## src/rtl/ps2_mouse_tracker.sv

```systemverilog
// ps2_mouse_tracker
//
// Receive-only PS/2 mouse front end. Synchronizes the raw PS/2 clock and
// data lines, deframes 11-bit device-to-host frames, assembles standard
// 3-byte movement packets and integrates the signed deltas into an absolute
// pointer position clamped to the screen.
//
// Ports:
//   clk          - system clock
//   rst_n        - asynchronous active-low reset
//   ps2_clk      - raw PS/2 clock from the device (asynchronous to clk)
//   ps2_data     - raw PS/2 data from the device (asynchronous to clk)
//   mouseX       - pointer X, 0..X_MAX
//   mouseY       - pointer Y, 0..Y_MAX, 0 at the top of the screen
//   mouseBotton  - left button level from the last accepted packet
//   packet_valid - one-cycle pulse when a packet updates the outputs
//   frame_err    - one-cycle pulse when a frame or packet is discarded
//
// Configuration macro:
//   PS2_PARITY_CHECK_EN - when defined, frames whose data bits plus parity
//                         bit do not hold an odd number of ones are rejected.
//                         When undefined the parity bit is sampled and ignored.

module ps2_mouse_tracker #(
    parameter int SYNC_STAGES    = 2,
    parameter int X_MAX          = 639,
    parameter int Y_MAX          = 479,
    parameter int X_INIT         = 320,
    parameter int Y_INIT         = 240,
    parameter int TIMEOUT_CYCLES = 50000
) (
    input  logic       clk,
    input  logic       rst_n,
    input  logic       ps2_clk,
    input  logic       ps2_data,
    output logic [9:0] mouseX,
    output logic [9:0] mouseY,
    output logic       mouseBotton,
    output logic       packet_valid,
    output logic       frame_err
);

    localparam int CNT_W = $clog2(TIMEOUT_CYCLES + 1);
    localparam logic [CNT_W-1:0] TIMEOUT_VAL = CNT_W'(TIMEOUT_CYCLES);
    localparam logic signed [11:0] X_MAX_S = 12'(X_MAX);
    localparam logic signed [11:0] Y_MAX_S = 12'(Y_MAX);

    typedef enum logic [1:0] {
        IDLE,
        DATA,
        PARITY,
        STOP
    } frame_state_t;

    // Line synchronizers and falling-edge detector. Idle PS/2 lines are high,
    // so the flops reset to 1 to avoid a spurious edge after reset.
    logic [SYNC_STAGES-1:0] clk_sync;
    logic [SYNC_STAGES-1:0] data_sync;
    logic                   clk_prev;
    logic                   clk_s;
    logic                   data_s;
    logic                   fall;

    assign clk_s  = clk_sync[SYNC_STAGES-1];
    assign data_s = data_sync[SYNC_STAGES-1];
    assign fall   = clk_prev & ~clk_s;

    always_ff @(posedge clk or negedge rst_n) begin
        if (!rst_n) begin
            clk_sync  <= '1;
            data_sync <= '1;
            clk_prev  <= 1'b1;
        end else begin
            clk_sync  <= {clk_sync[SYNC_STAGES-2:0], ps2_clk};
            data_sync <= {data_sync[SYNC_STAGES-2:0], ps2_data};
            clk_prev  <= clk_s;
        end
    end

    // Frame deframer state
    frame_state_t     state, state_d;
    logic [2:0]       bit_cnt, bit_cnt_d;
    logic [7:0]       shift_reg, shift_d;
    logic             parity_bit, parity_d;
    logic [CNT_W-1:0] idle_cnt, idle_cnt_d;
    logic             byte_valid;
    logic             frame_bad;
    logic             parity_ok;

`ifdef PS2_PARITY_CHECK_EN
    // Odd parity: data bits plus parity bit must hold an odd number of ones.
    assign parity_ok = ^{shift_reg, parity_bit};
`else
    // The parity bit is still captured but never rejects a frame.
    assign parity_ok = parity_bit | 1'b1;
`endif

    always_ff @(posedge clk or negedge rst_n) begin
        if (!rst_n) begin
            state      <= IDLE;
            bit_cnt    <= '0;
            shift_reg  <= '0;
            parity_bit <= 1'b0;
            idle_cnt   <= '0;
        end else begin
            state      <= state_d;
            bit_cnt    <= bit_cnt_d;
            shift_reg  <= shift_d;
            parity_bit <= parity_d;
            idle_cnt   <= idle_cnt_d;
        end
    end

    // Next-state logic. The idle counter only runs while a frame is in
    // progress; an edge in the same cycle as the timeout wins and clears it.
    always_comb begin
        state_d    = state;
        bit_cnt_d  = bit_cnt;
        shift_d    = shift_reg;
        parity_d   = parity_bit;
        idle_cnt_d = '0;
        byte_valid = 1'b0;
        frame_bad  = 1'b0;

        if (state != IDLE && !fall) begin
            idle_cnt_d = idle_cnt + 1'b1;
        end

        case (state)
            IDLE: begin
                if (fall && !data_s) begin
                    state_d   = DATA;
                    bit_cnt_d = '0;
                end
            end
            DATA: begin
                if (fall) begin
                    shift_d   = {data_s, shift_reg[7:1]};
                    bit_cnt_d = bit_cnt + 3'd1;
                    if (bit_cnt == 3'd7) begin
                        state_d = PARITY;
                    end
                end
            end
            PARITY: begin
                if (fall) begin
                    parity_d = data_s;
                    state_d  = STOP;
                end
            end
            STOP: begin
                if (fall) begin
                    state_d = IDLE;
                    if (data_s && parity_ok) begin
                        byte_valid = 1'b1;
                    end else begin
                        frame_bad = 1'b1;
                    end
                end
            end
            default: state_d = IDLE;
        endcase

        if (state != IDLE && !fall && idle_cnt == TIMEOUT_VAL) begin
            state_d    = IDLE;
            idle_cnt_d = '0;
            frame_bad  = 1'b1;
        end
    end

    // Packet assembly registers
    logic [1:0] pkt_idx;
    logic       b0_left;
    logic       b0_xsign;
    logic       b0_ysign;
    logic       b0_xovf;
    logic       b0_yovf;
    logic [7:0] b1_dx;

    // Position integration. Byte 2 (dy) is taken straight from the shift
    // register in the cycle it becomes valid. All arithmetic is 12-bit
    // signed so the sum can go negative or past the limit before clamping.
    logic signed [11:0] dx, dy, x_sum, y_sum;
    logic        [9:0]  x_next, y_next;

    always_comb begin
        dx = b0_xovf ? 12'sd0 : $signed({{3{b0_xsign}}, b0_xsign, b1_dx});
        dy = b0_yovf ? 12'sd0 : $signed({{3{b0_ysign}}, b0_ysign, shift_reg});
        x_sum = $signed({2'b00, mouseX}) + dx;
        y_sum = $signed({2'b00, mouseY}) - dy;

        if (x_sum < 12'sd0) begin
            x_next = '0;
        end else if (x_sum > X_MAX_S) begin
            x_next = 10'(X_MAX);
        end else begin
            x_next = x_sum[9:0];
        end

        if (y_sum < 12'sd0) begin
            y_next = '0;
        end else if (y_sum > Y_MAX_S) begin
            y_next = 10'(Y_MAX);
        end else begin
            y_next = y_sum[9:0];
        end
    end

    // Byte sequencing. A first byte without bit3 set cannot be a packet
    // header, so it is dropped silently to resynchronize on the next byte.
    always_ff @(posedge clk or negedge rst_n) begin
        if (!rst_n) begin
            pkt_idx      <= '0;
            b0_left      <= 1'b0;
            b0_xsign     <= 1'b0;
            b0_ysign     <= 1'b0;
            b0_xovf      <= 1'b0;
            b0_yovf      <= 1'b0;
            b1_dx        <= '0;
            mouseX       <= 10'(X_INIT);
            mouseY       <= 10'(Y_INIT);
            mouseBotton  <= 1'b0;
            packet_valid <= 1'b0;
            frame_err    <= 1'b0;
        end else begin
            packet_valid <= 1'b0;
            frame_err    <= frame_bad;
            if (frame_bad) begin
                pkt_idx <= '0;
            end else if (byte_valid) begin
                case (pkt_idx)
                    2'd0: begin
                        if (shift_reg[3]) begin
                            b0_left  <= shift_reg[0];
                            b0_xsign <= shift_reg[4];
                            b0_ysign <= shift_reg[5];
                            b0_xovf  <= shift_reg[6];
                            b0_yovf  <= shift_reg[7];
                            pkt_idx  <= 2'd1;
                        end
                    end
                    2'd1: begin
                        b1_dx   <= shift_reg;
                        pkt_idx <= 2'd2;
                    end
                    2'd2: begin
                        mouseX       <= x_next;
                        mouseY       <= y_next;
                        mouseBotton  <= b0_left;
                        packet_valid <= 1'b1;
                        pkt_idx      <= 2'd0;
                    end
                    default: pkt_idx <= 2'd0;
                endcase
            end
        end
    end

endmodule

```

## config.mk

```make
export PLATFORM = ihp-sg13g2
export DESIGN_NAME = ps2_mouse_tracker
export DESIGN_NICKNAME = d
export VERILOG_FILES = /design/src/rtl/ps2_mouse_tracker.sv
export SDC_FILE = /design/constraint.sdc
export NUM_CORES = 1
export LEC_CHECK = 0
export BUFFER_PORTS_ARGS = -buffer_cell sg13g2_buf_2
export CAP_MARGIN = 20
export CORE_MARGIN = 25
export CORE_UTILIZATION = 45
export CTS_BUF_LIST = sg13g2_buf_4 sg13g2_buf_8 sg13g2_buf_16
export DETAILED_ROUTE_END_ITERATION = 10
export MAX_ROUTING_LAYER = Metal4
export PLACE_DENSITY_LB_ADDON = 0.1
export SLEW_MARGIN = 20
export SYNTH_ARGS = -nofsm -noshare
export SYNTH_HDL_FRONTEND = slang
export SYNTH_SLANG_ARGS = --single-unit
```

## constraint.sdc

```tcl
create_clock -name clk -period 2.65 [get_ports clk]
set_clock_uncertainty 0.05 [all_clocks]
set_input_delay 0.53 -clock clk [delete_from_list [all_inputs] [get_ports clk]]
set_output_delay 0.53 -clock clk [all_outputs]
set_load 0.05 [all_outputs]
```

## ihp-sg13g2_excerpts/config.mk

```make
# From ihp-sg13g2/config.mk (excerpt)
# The design's config.mk overrides what is set with ?=.
export DONT_USE_CELLS += \
sg13g2_lgcp_1 \
sg13g2_sighold \
sg13g2_slgcp_1 \
sg13g2_dfrbp_2
export MIN_ROUTING_LAYER    ?= Metal2
export MAX_ROUTING_LAYER    ?= Metal5
```

## ihp-sg13g2_excerpts/tech.lef

```lef
# From ihp-sg13g2/lef/sg13g2_tech.lef (excerpt)
LAYER Metal1
  TYPE ROUTING ;
  DIRECTION HORIZONTAL ;
  PITCH 0.42 ;
  WIDTH 0.16 ;
END Metal1
LAYER Metal2
  TYPE ROUTING ;
  DIRECTION VERTICAL ;
  PITCH 0.48 ;
  WIDTH 0.20 ;
END Metal2
LAYER Metal3
  TYPE ROUTING ;
  DIRECTION HORIZONTAL ;
  PITCH 0.42 ;
  WIDTH 0.20 ;
END Metal3
LAYER Metal4
  TYPE ROUTING ;
  DIRECTION VERTICAL ;
  PITCH 0.48 ;
  WIDTH 0.20 ;
END Metal4
LAYER Metal5
  TYPE ROUTING ;
  DIRECTION HORIZONTAL ;
  PITCH 0.42 ;
  WIDTH 0.20 ;
END Metal5
# From ihp-sg13g2/lef/sg13g2_stdcell.lef (excerpt)
SITE CoreSite
  CLASS CORE ;
  SIZE 0.48 BY 3.78 ;
END CoreSite
```

## ihp-sg13g2_excerpts/setRC.tcl

```tcl
# From ihp-sg13g2/setRC.tcl (excerpt)
# Resistance in kohm and capacitance in pF, per um of wire. Final timing uses extracted values instead.
set_layer_rc -layer Metal2 -resistance 2.53519E-03 -capacitance 1.69121E-04
set_layer_rc -layer Metal3 -resistance 1.54329E-03 -capacitance 1.82832E-04
set_layer_rc -layer Metal4 -resistance 6.31424E-04 -capacitance 1.66454E-04
set_layer_rc -layer Metal5 -resistance 6.84051E-04 -capacitance 8.57431E-05
set_wire_rc -signal -resistance 2.07259E-03 -capacitance 1.73072E-04
set_wire_rc -clock -resistance 2.48603E-03 -capacitance 1.44812E-04
```

## ihp-sg13g2_excerpts/cells.lib

```liberty
/* An excerpt, not the whole library; the values are those that the flow read. It holds, for a
   selection of cell families, the type with the most instances after synthesis of the first run.
   Some cells of the worst setup path after synthesis of the first run are included. Some of that
   path's arcs have their delay table, in full. Of an arc's conditions, only those that set its
   delay on the path are kept. Everything else is left out. */
/* ihp-sg13g2/lib/sg13g2_stdcell_typ_1p20V_25C.lib */
library (sg13g2_stdcell_typ_1p20V_25C) {
  delay_model : table_lookup;
  capacitive_load_unit (1,pf);
  leakage_power_unit : "1pW";
  time_unit : "1ns";
  voltage_unit : "1V";
  nom_temperature : 25;
  nom_voltage : 1.2;
  operating_conditions (sg13g2_stdcell_typ_1p20V_25C) {
    process : 1;
    temperature : 25;
    voltage : 1.2;
  }
  lu_table_template (TIMING_DELAY_7x7ds1) {
    variable_1 : input_net_transition;
    variable_2 : total_output_net_capacitance;
  }
  cell (sg13g2_a221oi_1) {
    area : 14.5152;
    pin (Y) {
      direction : "output";
      function : "!((A1*A2)+(B1*B2)+C1)";
      timing () {
        related_pin : "A2";
        timing_sense : negative_unate;
        timing_type : combinational;
        when : "(A1 * B1 * !B2 * !C1)";
        cell_rise (TIMING_DELAY_7x7ds1) {
          index_1 ("0.0186, 0.0966, 0.174, 0.3294, 0.6408, 1.263, 2.5074");
          index_2 ("0.001, 0.0234, 0.039, 0.0648, 0.108, 0.18, 0.3");
          values ( \
            "0.118621, 0.318279, 0.455509, 0.682144, 1.06126, 1.69295, 2.74547", \
            "0.148888, 0.349803, 0.48724, 0.714417, 1.09371, 1.72585, 2.77782", \
            "0.16945, 0.373222, 0.510878, 0.738071, 1.11769, 1.74922, 2.80309", \
            "0.200227, 0.415539, 0.554807, 0.782205, 1.16219, 1.79458, 2.84683", \
            "0.241427, 0.486626, 0.633852, 0.867223, 1.24912, 1.88153, 2.93511", \
            "0.2868, 0.592015, 0.759565, 1.01333, 1.41199, 2.05194, 3.10514", \
            "0.339234, 0.742133, 0.949066, 1.24206, 1.68704, 2.36914, 3.44898" \
          );
        }
      }
    }
    pin (A1) {
      direction : "input";
      capacitance : 0.00296655;
      rise_capacitance : 0.00294125;
      fall_capacitance : 0.00299185;
    }
    pin (A2) {
      direction : "input";
      capacitance : 0.00300247;
      rise_capacitance : 0.00305076;
      fall_capacitance : 0.00295419;
    }
    pin (B1) {
      direction : "input";
      capacitance : 0.00292453;
      rise_capacitance : 0.00291621;
      fall_capacitance : 0.00293285;
    }
    pin (B2) {
      direction : "input";
      capacitance : 0.00302059;
      rise_capacitance : 0.00308525;
      fall_capacitance : 0.00295594;
    }
    pin (C1) {
      direction : "input";
      capacitance : 0.0028559;
      rise_capacitance : 0.00293337;
      fall_capacitance : 0.00277843;
    }
  }
  cell (sg13g2_dfrbpq_1) {
    area : 48.9888;
    cell_leakage_power : 510.516;
    pin (Q) {
      direction : "output";
      function : "IQ";
    }
    pin (CLK) {
      direction : "input";
      capacitance : 0.00276968;
      rise_capacitance : 0.00296935;
      fall_capacitance : 0.00253673;
    }
    pin (D) {
      direction : "input";
      capacitance : 0.00141962;
      rise_capacitance : 0.00140953;
      fall_capacitance : 0.00142972;
    }
    pin (RESET_B) {
      direction : "input";
      capacitance : 0.00508666;
      rise_capacitance : 0.00509659;
      fall_capacitance : 0.00507838;
    }
    ff (IQ,IQN) {
      clear : "RESET_B'";
      clocked_on : "CLK";
      next_state : "D";
    }
  }
  cell (sg13g2_nand2b_1) {
    area : 9.072;
    pin (Y) {
      direction : "output";
      function : "!(!A_N*B)";
      timing () {
        related_pin : "B";
        timing_sense : negative_unate;
        timing_type : combinational;
        cell_fall (TIMING_DELAY_7x7ds1) {
          index_1 ("0.0186, 0.0966, 0.174, 0.3294, 0.6408, 1.263, 2.5074");
          index_2 ("0.001, 0.0234, 0.039, 0.0648, 0.108, 0.18, 0.3");
          values ( \
            "0.0378554, 0.132506, 0.196462, 0.302053, 0.478916, 0.773413, 1.26427", \
            "0.0611691, 0.167966, 0.232847, 0.338875, 0.515902, 0.81089, 1.30158", \
            "0.0754259, 0.198831, 0.266945, 0.37446, 0.551809, 0.846785, 1.33795", \
            "0.0940075, 0.24977, 0.326231, 0.441276, 0.622631, 0.918241, 1.40941", \
            "0.118875, 0.329258, 0.423382, 0.556032, 0.754215, 1.0608, 1.55492", \
            "0.15409, 0.447406, 0.570418, 0.737968, 0.97323, 1.31611, 1.83709", \
            "0.205912, 0.609021, 0.783527, 1.00924, 1.31097, 1.72908, 2.32408" \
          );
        }
      }
    }
    pin (A_N) {
      direction : "input";
      capacitance : 0.00224218;
      rise_capacitance : 0.0022721;
      fall_capacitance : 0.00221226;
    }
    pin (B) {
      direction : "input";
      capacitance : 0.00302537;
      rise_capacitance : 0.00314371;
      fall_capacitance : 0.00290704;
    }
  }
  cell (sg13g2_nor2_1) {
    area : 7.2576;
    cell_leakage_power : 82.9235;
    pin (Y) {
      direction : "output";
      function : "!(A+B)";
    }
    pin (A) {
      direction : "input";
      capacitance : 0.00304068;
      rise_capacitance : 0.00301218;
      fall_capacitance : 0.00306918;
    }
    pin (B) {
      direction : "input";
      capacitance : 0.00291906;
      rise_capacitance : 0.00299277;
      fall_capacitance : 0.00284534;
    }
  }
  cell (sg13g2_o21ai_1) {
    area : 9.072;
    cell_leakage_power : 126.64;
    pin (Y) {
      direction : "output";
      function : "!((A1+A2)*B1)";
    }
    pin (A1) {
      direction : "input";
      capacitance : 0.00337155;
      rise_capacitance : 0.00346418;
      fall_capacitance : 0.00327892;
    }
    pin (A2) {
      direction : "input";
      capacitance : 0.0033406;
      rise_capacitance : 0.00352754;
      fall_capacitance : 0.00315366;
    }
    pin (B1) {
      direction : "input";
      capacitance : 0.00320963;
      rise_capacitance : 0.00329962;
      fall_capacitance : 0.00311964;
    }
  }
}
```

Use of the excerpt's cells after synthesis of the first run
- instances and area (library cell ; count ; area (µm²)):
    dfrbpq_1 ; 71 ; 3478.2
    nor2_1 ; 54 ; 391.9
    o21ai_1 ; 53 ; 480.8
    a221oi_1 ; 16 ; 232.2
    nand2b_1 ; 14 ; 127.0
    other types (31) ; 309 ; 3040.6
    all cells ; 517 ; 7750.8

Worst setup path after synthesis of the first run, arc by arc
No wires, ideal clock.
- kind: register to register
- launch clock arrival: 0.0000 ns
- arc by arc (library cell ; timing arc ; transitions ; input transition (ns) ; fanout ; load capacitance (pF) ; arc delay (ns)):
    dfrbpq_1 ; CLK->Q ; rise->rise ; 0.0000 ; 6 ; 0.0652 ; 0.3287
    nand2b_1 ; B->Y ; rise->fall ; 0.2705 ; 2 ; 0.0060 ; 0.1187
    a221oi_1 ; B2->Y ; fall->rise ; 0.0777 ; 3 ; 0.0112 ; 0.2204
    or2_1 ; A->X ; rise->rise ; 0.2083 ; 1 ; 0.0031 ; 0.1315
    a221oi_1 ; B2->Y ; rise->fall ; 0.0304 ; 1 ; 0.0030 ; 0.0628
    a221oi_1 ; A2->Y ; fall->rise ; 0.0728 ; 3 ; 0.0088 ; 0.2098
    nand4_1 ; C->Y ; rise->fall ; 0.1789 ; 1 ; 0.0060 ; 0.1662
    a21oi_2 ; A2->Y ; fall->rise ; 0.1199 ; 6 ; 0.0208 ; 0.1454
    nor3_1 ; B->Y ; rise->fall ; 0.1173 ; 1 ; 0.0026 ; 0.0649
    or4_1 ; A->X ; fall->fall ; 0.0438 ; 1 ; 0.0014 ; 0.1964
- data arrival time: 1.6448 ns
- required time: 2.4761 ns
- path slack: 0.8313 ns

==> impl_results.md, run 1 <==
* Static power due to leakage at 553.3 nW
* Share of layout cells above drive strength 1 at 0.09269
* HPWL Detailed at 10.10 mm
* Synth Instances at 517
* Number of H-tree levels at 4
* IR Drop Worst-Case VDD at 0.004666 V
* Final Slew Violations at 0
* Die Span Y at 181.2 um
* Power per cell area at 401.4 nW/um2
* Row count at 34
* Largest registers in the final layout: idle_cnt: 16 flops, mouseX: 10 flops, mouseY: 9 flops
* Area Overhead vs Synth at 12.01%
* Final count of hold timing violations at 0
* Max Freq at 523.9 MHz
* Detailed-route wire length per cell at 24.02 um
* Unrepaired setup endpoints after global routing: no
* Number of setup buffers added after CTS at 0
* Sort of element at the start of the critical path: flop
* Final-report setup violation count at 0
* DR iter-0 viols at 168
* Part of the cycle the worst path needs at 0.7203
* Cell chain of the critical path: nor2b_2 -> a221oi_1 -> nor4_2 -> nand2_1 -> a221oi_1 -> nand4_1 -> a21oi_2 -> nor3_1 -> or4_1
* Global route hottest layer: Metal2
* Setup total negative slack at 0 ns
* Net count, final at 558
* Vias after detailed routing at 3567
* Clock latency on the worst-skew pair at 0.45 ns
* Metal2 layer usage reported by global route at 0.1436
* Top fanout value on the critical path at 6
* Metal3 track demand over resource in global routing at 0.09042
* Sequential area share after synthesis at 0.4488
* Number of remaining DRC errors at 0
* Maxcap violations at 0
* Cell with the largest stage delay on the worst path: sg13g2_a221oi_1
* Cell area after layout at 8682 um2
* Register bit total from synthesis at 71
* Die X-Extent at 181.2 um
* Via count of the first global-routing pass at 3676
* Tightest slew margin relative to the limit at 0.8495
* Number of flip-flops in the largest register at 16
* Worst Path Arrival at 2.19 ns
* Buffers added on ports at 25
* Global routing Metal4 resource utilization at 0
* Commonest non-fill, non-tap cell in the layout: sg13g2_dfrbpq_1
* Total CTS buffers at 17
* Final period demand of the worst path at 1.909 ns
* Worst setup path class: reg -> reg
* Worst Tran Pin Value at 0.3774 ns
* Antenna violations before repair at 0
* Yosys cell types at 36
* Number of primary I/O pins at 27
* Total Routing Usage GR at 0.07910
* Ant diodes at 0
* Gp weighted congestion at 0.5683
* Wire length of the first global-routing pass at 22.43 mm
* Largest net degree at the start of global routing at 17
* Predominant post-synthesis flop cell: sg13g2_dfrbpq_1
* Most common cell type on the critical path: sg13g2_a221oi_1
* Clock root cell: sg13g2_buf_4
* Hold/Removal Path Class: in -> reg
* Post-synthesis net count at 521
* Number of nets still failing antenna checks after routing at 0
* Total standard cell area after synthesis at 7751 um2
* Final wirelength at 13.48 mm
* Max-fanout violation count at 1
* Vias/cell at 6.358
* Most frequent cells in the layout: sg13g2_dfrbpq_1, sg13g2_nor2_1, sg13g2_o21ai_1, sg13g2_nand2_1, sg13g2_inv_1
* # clock sinks at 71
* Worst path required time at 2.93 ns
* Total die area at 32850 um2
* Placeable core region at 16780 um2
* Avg Inst Size Synth at 14.99 um2
* Pwr Total at 3.485 mW
* Post-CTS Resized at 0
* Post-CTS Hold Buffers at 0
* Number of warnings reported in the yosys synthesis log at 1
* Delay of the slowest cell on the worst path at 0.27 ns
* Filler Cell Count at 965
* Total cell area at the placement stage at 7893 um2
* Max Buffers Root-to-Sink at 2
* Worst setup EP type: flop
* Violated checks: max-fanout violations
* Clock tree from TritonCTS: done
* Initial Util at 0.4619
* Sum of overflow across all layers after global routing at 0
* Initial DRT Pass Iterations at 4
* Largest register by flop count: idle_cnt
* Run status: finished, violations left
* CTS clock-pin slew for the worst setup and hold paths at 0.03 ns
* Number of tapcells at 0
final timing paths:
kind | startpoint | endpoint | slack (ns) | depth (start not counted)
hold / removal | ps2_clk | clk_sync[0] | 0.13 | 2
hold reg to reg | data_sync[0] | data_sync[1] | 0.15 | 0
max in group asynchronous | rst_n | mouseY[1] | 1.75 | 3
setup / recovery | shift_reg[0] | mouseY[4] | 0.74 | 9
min in group asynchronous | rst_n | state[0] | 0.24 | 1
setup reg to reg | shift_reg[0] | mouseY[4] | 0.74 | 9
Yosys cell counts, types with 2 or more instances:
| master | number | area share |
|---|---|---|
| sg13g2_or4_1 | 4 | 0.0075 |
| sg13g2_nand2_1 | 49 | 0.046 |
| sg13g2_xor2_1 | 9 | 0.017 |
| sg13g2_dfrbpq_1 | 71 | 0.45 |
| sg13g2_and4_1 | 2 | 0.0037 |
| sg13g2_mux2_1 | 13 | 0.030 |
| sg13g2_nor4_2 | 2 | 0.0056 |
| sg13g2_xnor2_1 | 20 | 0.037 |
| sg13g2_and2_1 | 10 | 0.012 |
| sg13g2_inv_1 | 32 | 0.022 |
| sg13g2_nor3_1 | 24 | 0.028 |
| sg13g2_a21o_1 | 8 | 0.013 |
| sg13g2_a21oi_2 | 2 | 0.0037 |
| sg13g2_nand3b_1 | 2 | 0.0033 |
| sg13g2_a21oi_1 | 25 | 0.029 |
| sg13g2_and3_1 | 8 | 0.013 |
| sg13g2_a221oi_1 | 16 | 0.030 |
| sg13g2_o21ai_1 | 53 | 0.062 |
| sg13g2_buf_2 | 6 | 0.0070 |
| sg13g2_a22oi_1 | 8 | 0.011 |
| sg13g2_nand4_1 | 4 | 0.0056 |
| sg13g2_nor2_1 | 54 | 0.051 |
| sg13g2_nor2b_1 | 9 | 0.011 |
| sg13g2_buf_1 | 27 | 0.025 |
| sg13g2_nand2b_1 | 14 | 0.016 |
| sg13g2_nor2b_2 | 3 | 0.0049 |
| sg13g2_or2_1 | 10 | 0.012 |
| sg13g2_nor4_1 | 7 | 0.0098 |
| sg13g2_nand3_1 | 18 | 0.021 |
report_power, final:
group | internal (mW) | total (mW) | switching (mW)
Sequential | 1.59 | 1.68 | 0.0872
Clock | 0.930 | 1.31 | 0.379
Combinational | 0.208 | 0.494 | 0.286
Total | 2.73 | 3.48 | 0.752
area by class of cell:
class,count,area (um2),area share
Timing Repair Buffer,53,430.0,0.04953
Sequential cell,71,3478,0.4006
Inverter,32,174.2,0.02006
Clock inverter,9,48.99,0.005643
Clock buffer,17,740.3,0.08527
Tie cell,1,7.258,0.0008359
Multi-Input combinational cell,378,3803,0.4380
metal layers:
layer   up-vias  routed length, um
Metal4        0                257
Metal5        -                  0
Metal2     1605               7200
Metal1     1910                  -
Metal3       52               6017
logic make-up (layout without fill, tap and decap cells):
family,after synthesis,after routing,share of synthesized area
compound gates,112,112,0.1493
xor+xnor,29,29,0.05431
buf+inv,67,111,0.05969
flops,71,71,0.4488
mux,13,13,0.03043
other cells,1,1,0.0009364
simple gates,224,224,0.2566
critical path, delay by kind of cell, from the launching register on:
family	cells	cell delay [ns]
DFF	1	0.22
AOI/OAI and AO/OA	3	0.57
and+or+nand+nor	6	0.94
stage by stage:
| step | util | hold slack (ns) | instances | worst slack [ns] |
|---|---|---|---|---|
| floorplan | - | 0.1336 | 517 | 0.8313 |
| global placement | 0.4704 | 0.1358 | 535 | 0.8639 |
| detailed placement | 0.4704 | 0.1374 | 535 | 0.7808 |
| CTS | 0.5174 | 0.1170 | 561 | 0.7729 |
| global route | 0.5174 | 0.1017 | 561 | 0.5866 |
| finish | 0.5174 | 0.1345 | 561 | 0.7413 |
Note: power is estimated with default switching activity, not from simulation.
==> inputs of run 2 (changes only) <==
Settings changed: ABC_AREA set to 1.
Clock period 2.65 ns to 1.85 ns, I/O delays scaled along.
==> impl_results.md, run 2 <==
* Run status: finished, violations left
* Violated checks: max-fanout violations
* Vias after detailed routing at 3106
* Final Slew Violations at 0
* Worst setup EP type: flop
* Sequential area share after synthesis at 0.5157
* Fraction of synthesized cell area taken by the top area cell type at 0.5157
* Final count of hold timing violations at 0
* Most frequent cell after synthesis: sg13g2_nand2_1
* Worst reg-to-reg setup slack at 0.03 ns
* Via count of the first global-routing pass at 3088
* Clock root cell: sg13g2_buf_4
* Max Buffers Root-to-Sink at 2
* Static power due to leakage at 460.2 nW
* Worst Tran Pin Value at 0.3330 ns
* HPWL Detailed at 8.475 mm
* Number of nets still failing antenna checks after routing at 0
* IR Drop Worst-Case VDD at 0.008334 V
* Die X-Extent at 172.4 um
* Number of flip-flops in the largest register at 16
* Row count at 32
* Share of layout cells above drive strength 1 at 0.1989
* Clock tree from TritonCTS: done
* # clock sinks at 71
* Worst Path Arrival at 2.12 ns
* Register bit total from synthesis at 71
* Number of primary I/O pins at 27
* Ant diodes at 0
* Placeable core region at 14750 um2
* Vias/cell at 5.668
* Detailed-route wire length per cell at 21.33 um
* Final-report setup violation count at 0
* Commonest non-fill, non-tap cell in the layout: sg13g2_nand2_1
* Total CTS buffers at 17
* Sort of element at the start of the critical path: flop
* Worst Slack Setup Final at 0.02538 ns
* Top fanout value on the critical path at 8
* Final wirelength at 11.69 mm
* Number of H-tree levels at 4
* R2r worst-path depth at 21
* Number of tapcells at 0
* Buffers added on ports at 25
* Post-synthesis net count at 455
* Total Routing Usage GR at 0.07576
* Pwr Total at 5.578 mW
* DR iter-0 viols at 172
* Hold/Removal Path Class: in -> async
* Antenna violations before repair at 0
* Maxcap violations at 0
* Worst path required time at 2.14 ns
* Post-Place Worst Slack at -0.01948 ns
* Largest net degree at the start of global routing at 17
* Part of the cycle the worst path needs at 0.9863
* Predominant post-synthesis flop cell: sg13g2_dfrbpq_1
* Yosys cell types at 29
* Synth Instances at 451
* Area Overhead vs Synth at 20.98%
* Post-synth top cells: sg13g2_nand2_1, sg13g2_dfrbpq_1, sg13g2_inv_1
* Max-fanout violation count at 1
* Most frequent cells in the layout: sg13g2_nand2_1, sg13g2_dfrbpq_1, sg13g2_inv_1, sg13g2_buf_1, sg13g2_nand2_2
* Number of remaining DRC errors at 0
* Clock latency on the worst-skew pair at 0.46 ns
* Largest registers in the final layout: idle_cnt: 16 flops, mouseX: 10 flops, mouseY: 9 flops
* Final period demand of the worst path at 1.825 ns
* Total standard cell area after synthesis at 6744 um2
* Launch point of the worst reg-to-reg path: b0_xovf
* Cell types occupying the most area after synthesis: sg13g2_dfrbpq_1, sg13g2_nand2_1, sg13g2_o21ai_1
* Wire length of the first global-routing pass at 18.50 mm
* Unrepaired setup endpoints after global routing: yes
* Sum of overflow across all layers after global routing at 0
* Max Freq at 548.1 MHz
* Endpoint of the worst register-to-register path: mouseX[5]
* Worst setup path class: reg -> reg
* Tightest slew margin relative to the limit at 0.8672
* Initial Util at 0.4573
* Net count, final at 545
* Cell accounting for the most synthesized area: sg13g2_dfrbpq_1
* Avg Inst Size Synth at 14.95 um2
* CTS clock-pin slew for the worst setup and hold paths at 0.04 ns
* Initial DRT Pass Iterations at 4
* Largest register by flop count: idle_cnt
* Hold Worst Slack at 0.1060 ns
* Final core utilization at 0.5533
* Number of warnings reported in the yosys synthesis log at 1
* Power per cell area at 683.6 nW/um2
* Die Span Y at 172.4 um
* Total die area at 29730 um2
* Gp weighted congestion at 0.5424
-- run 2: cell count changes after synthesis, sizes merged, moves of 8 or more --
cell and delta:
mux2 -12, and2 -10, nor2 -17, a21o -8, o21ai -19, or2 -10
a221oi -16, nand2 +84, nand2b -10, buf -27, inv +23
-- run 2: cell families after synthesis --
| kind of cell | synth area share |
|---|---|
| muxes | 0.002690 |
| xor gates and xnor gates | 0.04950 |
| DFF | 0.5157 |
| buffers and inverters | 0.06000 |
| other | 0.001076 |
| and+or+nand+nor | 0.2938 |
| AOI/OAI and AO/OA | 0.07720 |
-- run 2: final cells by class --
class	count	area [um2]
clock buffer	17	740.3
fill	839	6588
timing repair buffer	79	645.9
tie	1	7.258
sequential	71	3484
inverter	55	324.8
multi-input combinational	316	2908
clock inverter	9	48.99
-- run 2: critical path: stages, from the launching register on --
cell             delay [ns]
sg13g2_dfrbpq_2        0.22
sg13g2_inv_8           0.04
sg13g2_nand3_1         0.08
sg13g2_o21ai_1         0.15
sg13g2_nand2_1         0.10
sg13g2_nand2_2         0.06
sg13g2_nand2_2         0.05
sg13g2_nand2_2         0.04
sg13g2_nand2_2         0.05
sg13g2_nand2_2         0.04
sg13g2_nand2_2         0.06
sg13g2_nand2_2         0.05
sg13g2_nand2_2         0.05
sg13g2_nand2_2         0.05
sg13g2_nand2_2         0.06
sg13g2_buf_1           0.08
sg13g2_xnor2_1         0.10
sg13g2_nand3_1         0.06
sg13g2_nand2_2         0.16
sg13g2_nand2_2         0.07
sg13g2_nand2_1         0.05
sg13g2_nand2_1         0.04
-- run 2: worst max-delay path by stage --
stage | endpoint | slack (ns) | cells past startpoint | from
global route | mouseX[0] | -0.16 | 21 | b0_xovf
finish | mouseX[5] | 0.03 | 21 | b0_xovf
CTS | mouseX[0] | 0.01 | 22 | b0_xovf
global placement | mouseX[1] | 0.005 | 22 | b0_xovf
floorplan | mouseX[0] | 0.06 | 22 | mouseX[0]
detailed placement | mouseX[5] | -0.02 | 22 | b0_xovf
-- run 2: layer usage --
metal / track usage / wire length (um) / vias up
Metal5: - / 0 / -
Metal4: 0 / 194 / 0
Metal3: 0.08270 / 4740 / 46
Metal2: 0.1426 / 6755 / 1387
Metal1: - / - / 1673
-- run 2: repair_timing --
action | in CTS | in global routing
hold buffers | 2 | 0
gates resized for setup | 1 | 19
endpoints found under the setup margin | 7 | 25
setup buffers | 0 | 24
hold endpoints to repair | 2 | 0
pin swaps | 0 | 14
-- run 2: stage by stage --
stage	cells	instance area (um2)	setup TNS [ns]
2_1_floorplan	451	6744	0
3_3_place_gp	496	7100	0
3_5_place_dp	496	7100	-0.08783
4_1_cts	524	7923	0
5_1_grt	548	8159	-1.545
6_report	548	8159	0
-- run 2: report_power, final --
part	internal, mW	total (mW)	switching [mW]
Combinational	0.417	1.14	0.727
Clock	1.34	1.88	0.547
Sequential	2.43	2.55	0.120
Total	4.18	5.58	1.39
==> inputs of run 3 (changes only) <==
Clock period 1.85 ns to 2.08 ns, I/O delays scaled along.
==> impl_results.md, run 3 (synthesis gave the netlist of run 2 again) <==
* Run status: finished, violations left
* Violated checks: max-fanout violations
* Number of setup buffers added after CTS at 0
* Final count of hold timing violations at 0
* Multi-input gate area at 2854 um2
* Setup total negative slack at 0 ns
* Placeable core region at 14750 um2
* Vias/cell at 5.633
* Total Routing Usage GR at 0.07277
* Commonest non-fill, non-tap cell in the layout: sg13g2_nand2_1
* Worst Path Arrival at 2.17 ns
* Buffers added on ports at 25
* Tightest slew margin relative to the limit at 0.8654
* Gp weighted congestion at 0.5394
* Global routing Metal4 resource utilization at 0
* Worst Tran Pin Value at 0.3374 ns
* Largest register by flop count: idle_cnt
* Logic gate share of total power at 0.194
* Via count of the first global-routing pass at 3069
* Final core utilization at 0.5352
* Kind of cell adding the most delay to the critical path: simple AND/OR/NAND/NOR gates
* Worst path required time at 2.37 ns
* Initial DRT Pass Iterations at 5
* Clock latency on the worst-skew pair at 0.45 ns
* Pwr Total at 4.871 mW
* Switching power as a share of total power at 0.2427
* Wire length of the first global-routing pass at 17.94 mm
* Die X-Extent at 172.4 um
* Share of layout cells above drive strength 1 at 0.1631
* Hold/Removal Path Class: in -> async
* Endpoint of the worst register-to-register path: mouseX[2]
* Unrepaired setup endpoints after global routing: no
* CTS clock-pin slew for the worst setup and hold paths at 0.04 ns
* Most frequent cells in the layout: sg13g2_nand2_1, sg13g2_dfrbpq_1, sg13g2_inv_1, sg13g2_nor2_1, sg13g2_o21ai_1
* Largest registers in the final layout: idle_cnt: 16 flops, mouseX: 10 flops, mouseY: 9 flops
* R2r worst-path depth at 23
* Final Slew Violations at 0
* # clock sinks at 71
* Delay of the slowest cell on the worst path at 0.26 ns
* Row count at 32
* Worst reg-to-reg setup slack at 0.20 ns
* Initial Util at 0.4573
* Sequential cell area in the final layout at 3478 um2
* Number of tapcells at 0
* Metal2 layer usage reported by global route at 0.1310
* Start point of the critical path: b0_xovf
* Static power due to leakage at 477.2 nW
* Total CTS buffers at 17
* Detailed-route wire length per cell at 20.40 um
* Share of total power in the clock network at 0.341
* Max Freq at 532.1 MHz
* Area Overhead vs Synth at 17.03%
* Antenna violations before repair at 0
* Final wirelength at 10.63 mm
* Power spent charging and discharging nets at 1.182 mW
* HPWL Detailed at 8.035 mm
* Worst setup path class: reg -> reg
* Cell depth of the worst setup path at 23
* Routed length on Metal4 at 93 um
* Sum of overflow across all layers after global routing at 0
* Max Buffers Root-to-Sink at 2
* Routed Metal2 length at 5.918 mm
* Cell with the largest stage delay on the worst path: sg13g2_dfrbpq_1
* Power per cell area at 617.1 nW/um2
* Most common cell type on the critical path: sg13g2_nand2_2
* Ant diodes at 0
* Part of the cycle the worst path needs at 0.9036
* Max-fanout violation count at 1
* Die Span Y at 172.4 um
* Fraction of power consumed by sequential logic at 0.465
* Total die area at 29730 um2
* Launch point of the worst reg-to-reg path: b0_xovf
* Clock root cell: sg13g2_buf_4
* DR iter-0 viols at 112
* Number of primary I/O pins at 27
* Worst Slack Setup Final at 0.2005 ns
* Top fanout value on the critical path at 8
* Metal3 track demand over resource in global routing at 0.08401
* Number of H-tree levels at 4
* Filler Cell Count at 826
* Clock tree from TritonCTS: done
* Net count, final at 518
* Final period demand of the worst path at 1.879 ns
* Largest net degree at the start of global routing at 17
* Number of flip-flops in the largest register at 16
* DR WL Metal3 at 4.614 mm
* IR Drop Worst-Case VDD at 0.01571 V
* Maxcap violations at 0
* Number of nets still failing antenna checks after routing at 0
* Cell chain of the critical path: inv_8 -> nand3_1 -> o21ai_1 -> nand2_1 -> nand2_2 -> nand2_2 -> nand2_2 -> nand2_2 -> nand2_2 -> nand2_2 -> nand2_2 -> nand2_2 -> nand2_2 -> nand2_2 -> nand2_2 -> nand2_1 -> nand2_1 -> nand2_2 -> nand2_2 -> nand2_2 -> nand2_1 -> nand2_1 -> nand2_1
* Worst setup EP type: flop
* Post-CTS Resized at 0
* Internal Pwr Total at 3.688 mW
* Number of remaining DRC errors at 0
* Post-Place Worst Slack at 0.2123 ns
* Sort of element at the start of the critical path: flop
* Global route hottest layer: Metal2
* Capture point of the critical path: mouseX[2]
* Post-CTS Hold Buffers at 2
* Final-report setup violation count at 0
* Vias after detailed routing at 2935
* Buffers & Inverters on Critical Path at 1
-- run 3: cell count changes in the layout (fill, tap and decap cells not counted), sizes merged --
cell,delta
buf,-27
-- run 3: area by class of cell --
| type | instances | area share |
|---|---|---|
| Tie cell | 1 | 0.0009195 |
| Clock inverter | 9 | 0.006207 |
| Clock buffer | 17 | 0.09379 |
| Sequential cell | 71 | 0.4407 |
| Timing Repair Buffer | 52 | 0.05586 |
| Multi-Input combinational cell | 316 | 0.3616 |
| Inverter | 55 | 0.04092 |
-- run 3: how the worst min path moves through the flow --
| stage | startpoint | end |
|---|---|---|
| 2_1_floorplan | clk_sync[0] | clk_sync[1] |
| 3_3_place_gp | data_sync[0] | data_sync[1] |
| 3_5_place_dp | clk_sync[0] | clk_sync[1] |
| 4_1_cts | rst_n | clk_sync[0] |
| 5_1_grt | rst_n | clk_sync[0] |
| 6_report | rst_n | bit_cnt[0] |
-- run 3: routing by layer --
layer / vias to the layer above / share of wire
Metal5: - / 0
Metal2: 1286 / 0.56
Metal4: 0 / 0.0088
Metal3: 24 / 0.43
Metal1: 1625 / -
-- run 3: power groups by stage --
stage	registers [mW]	clock network [mW]	logic, mW
6_report	2.27	1.66	0.946
5_1_grt	2.29	1.75	1.07
4_1_cts	2.27	1.69	0.952
3_5_place_dp	2.29	0	0.948
3_3_place_gp	2.28	0	0.933
2_1_floorplan	2.27	0	0.751
-- run 3: metrics by stage --
step | hold slack, ns | std cells | instance area (um2)
after floorplan | 0.1336 | 451 | 6744
after global placement | 0.1351 | 493 | 7071
after detailed placement | 0.1378 | 493 | 7071
after CTS | 0.1351 | 521 | 7893
after global routing | 0.1305 | 521 | 7893
final | 0.1454 | 521 | 7893
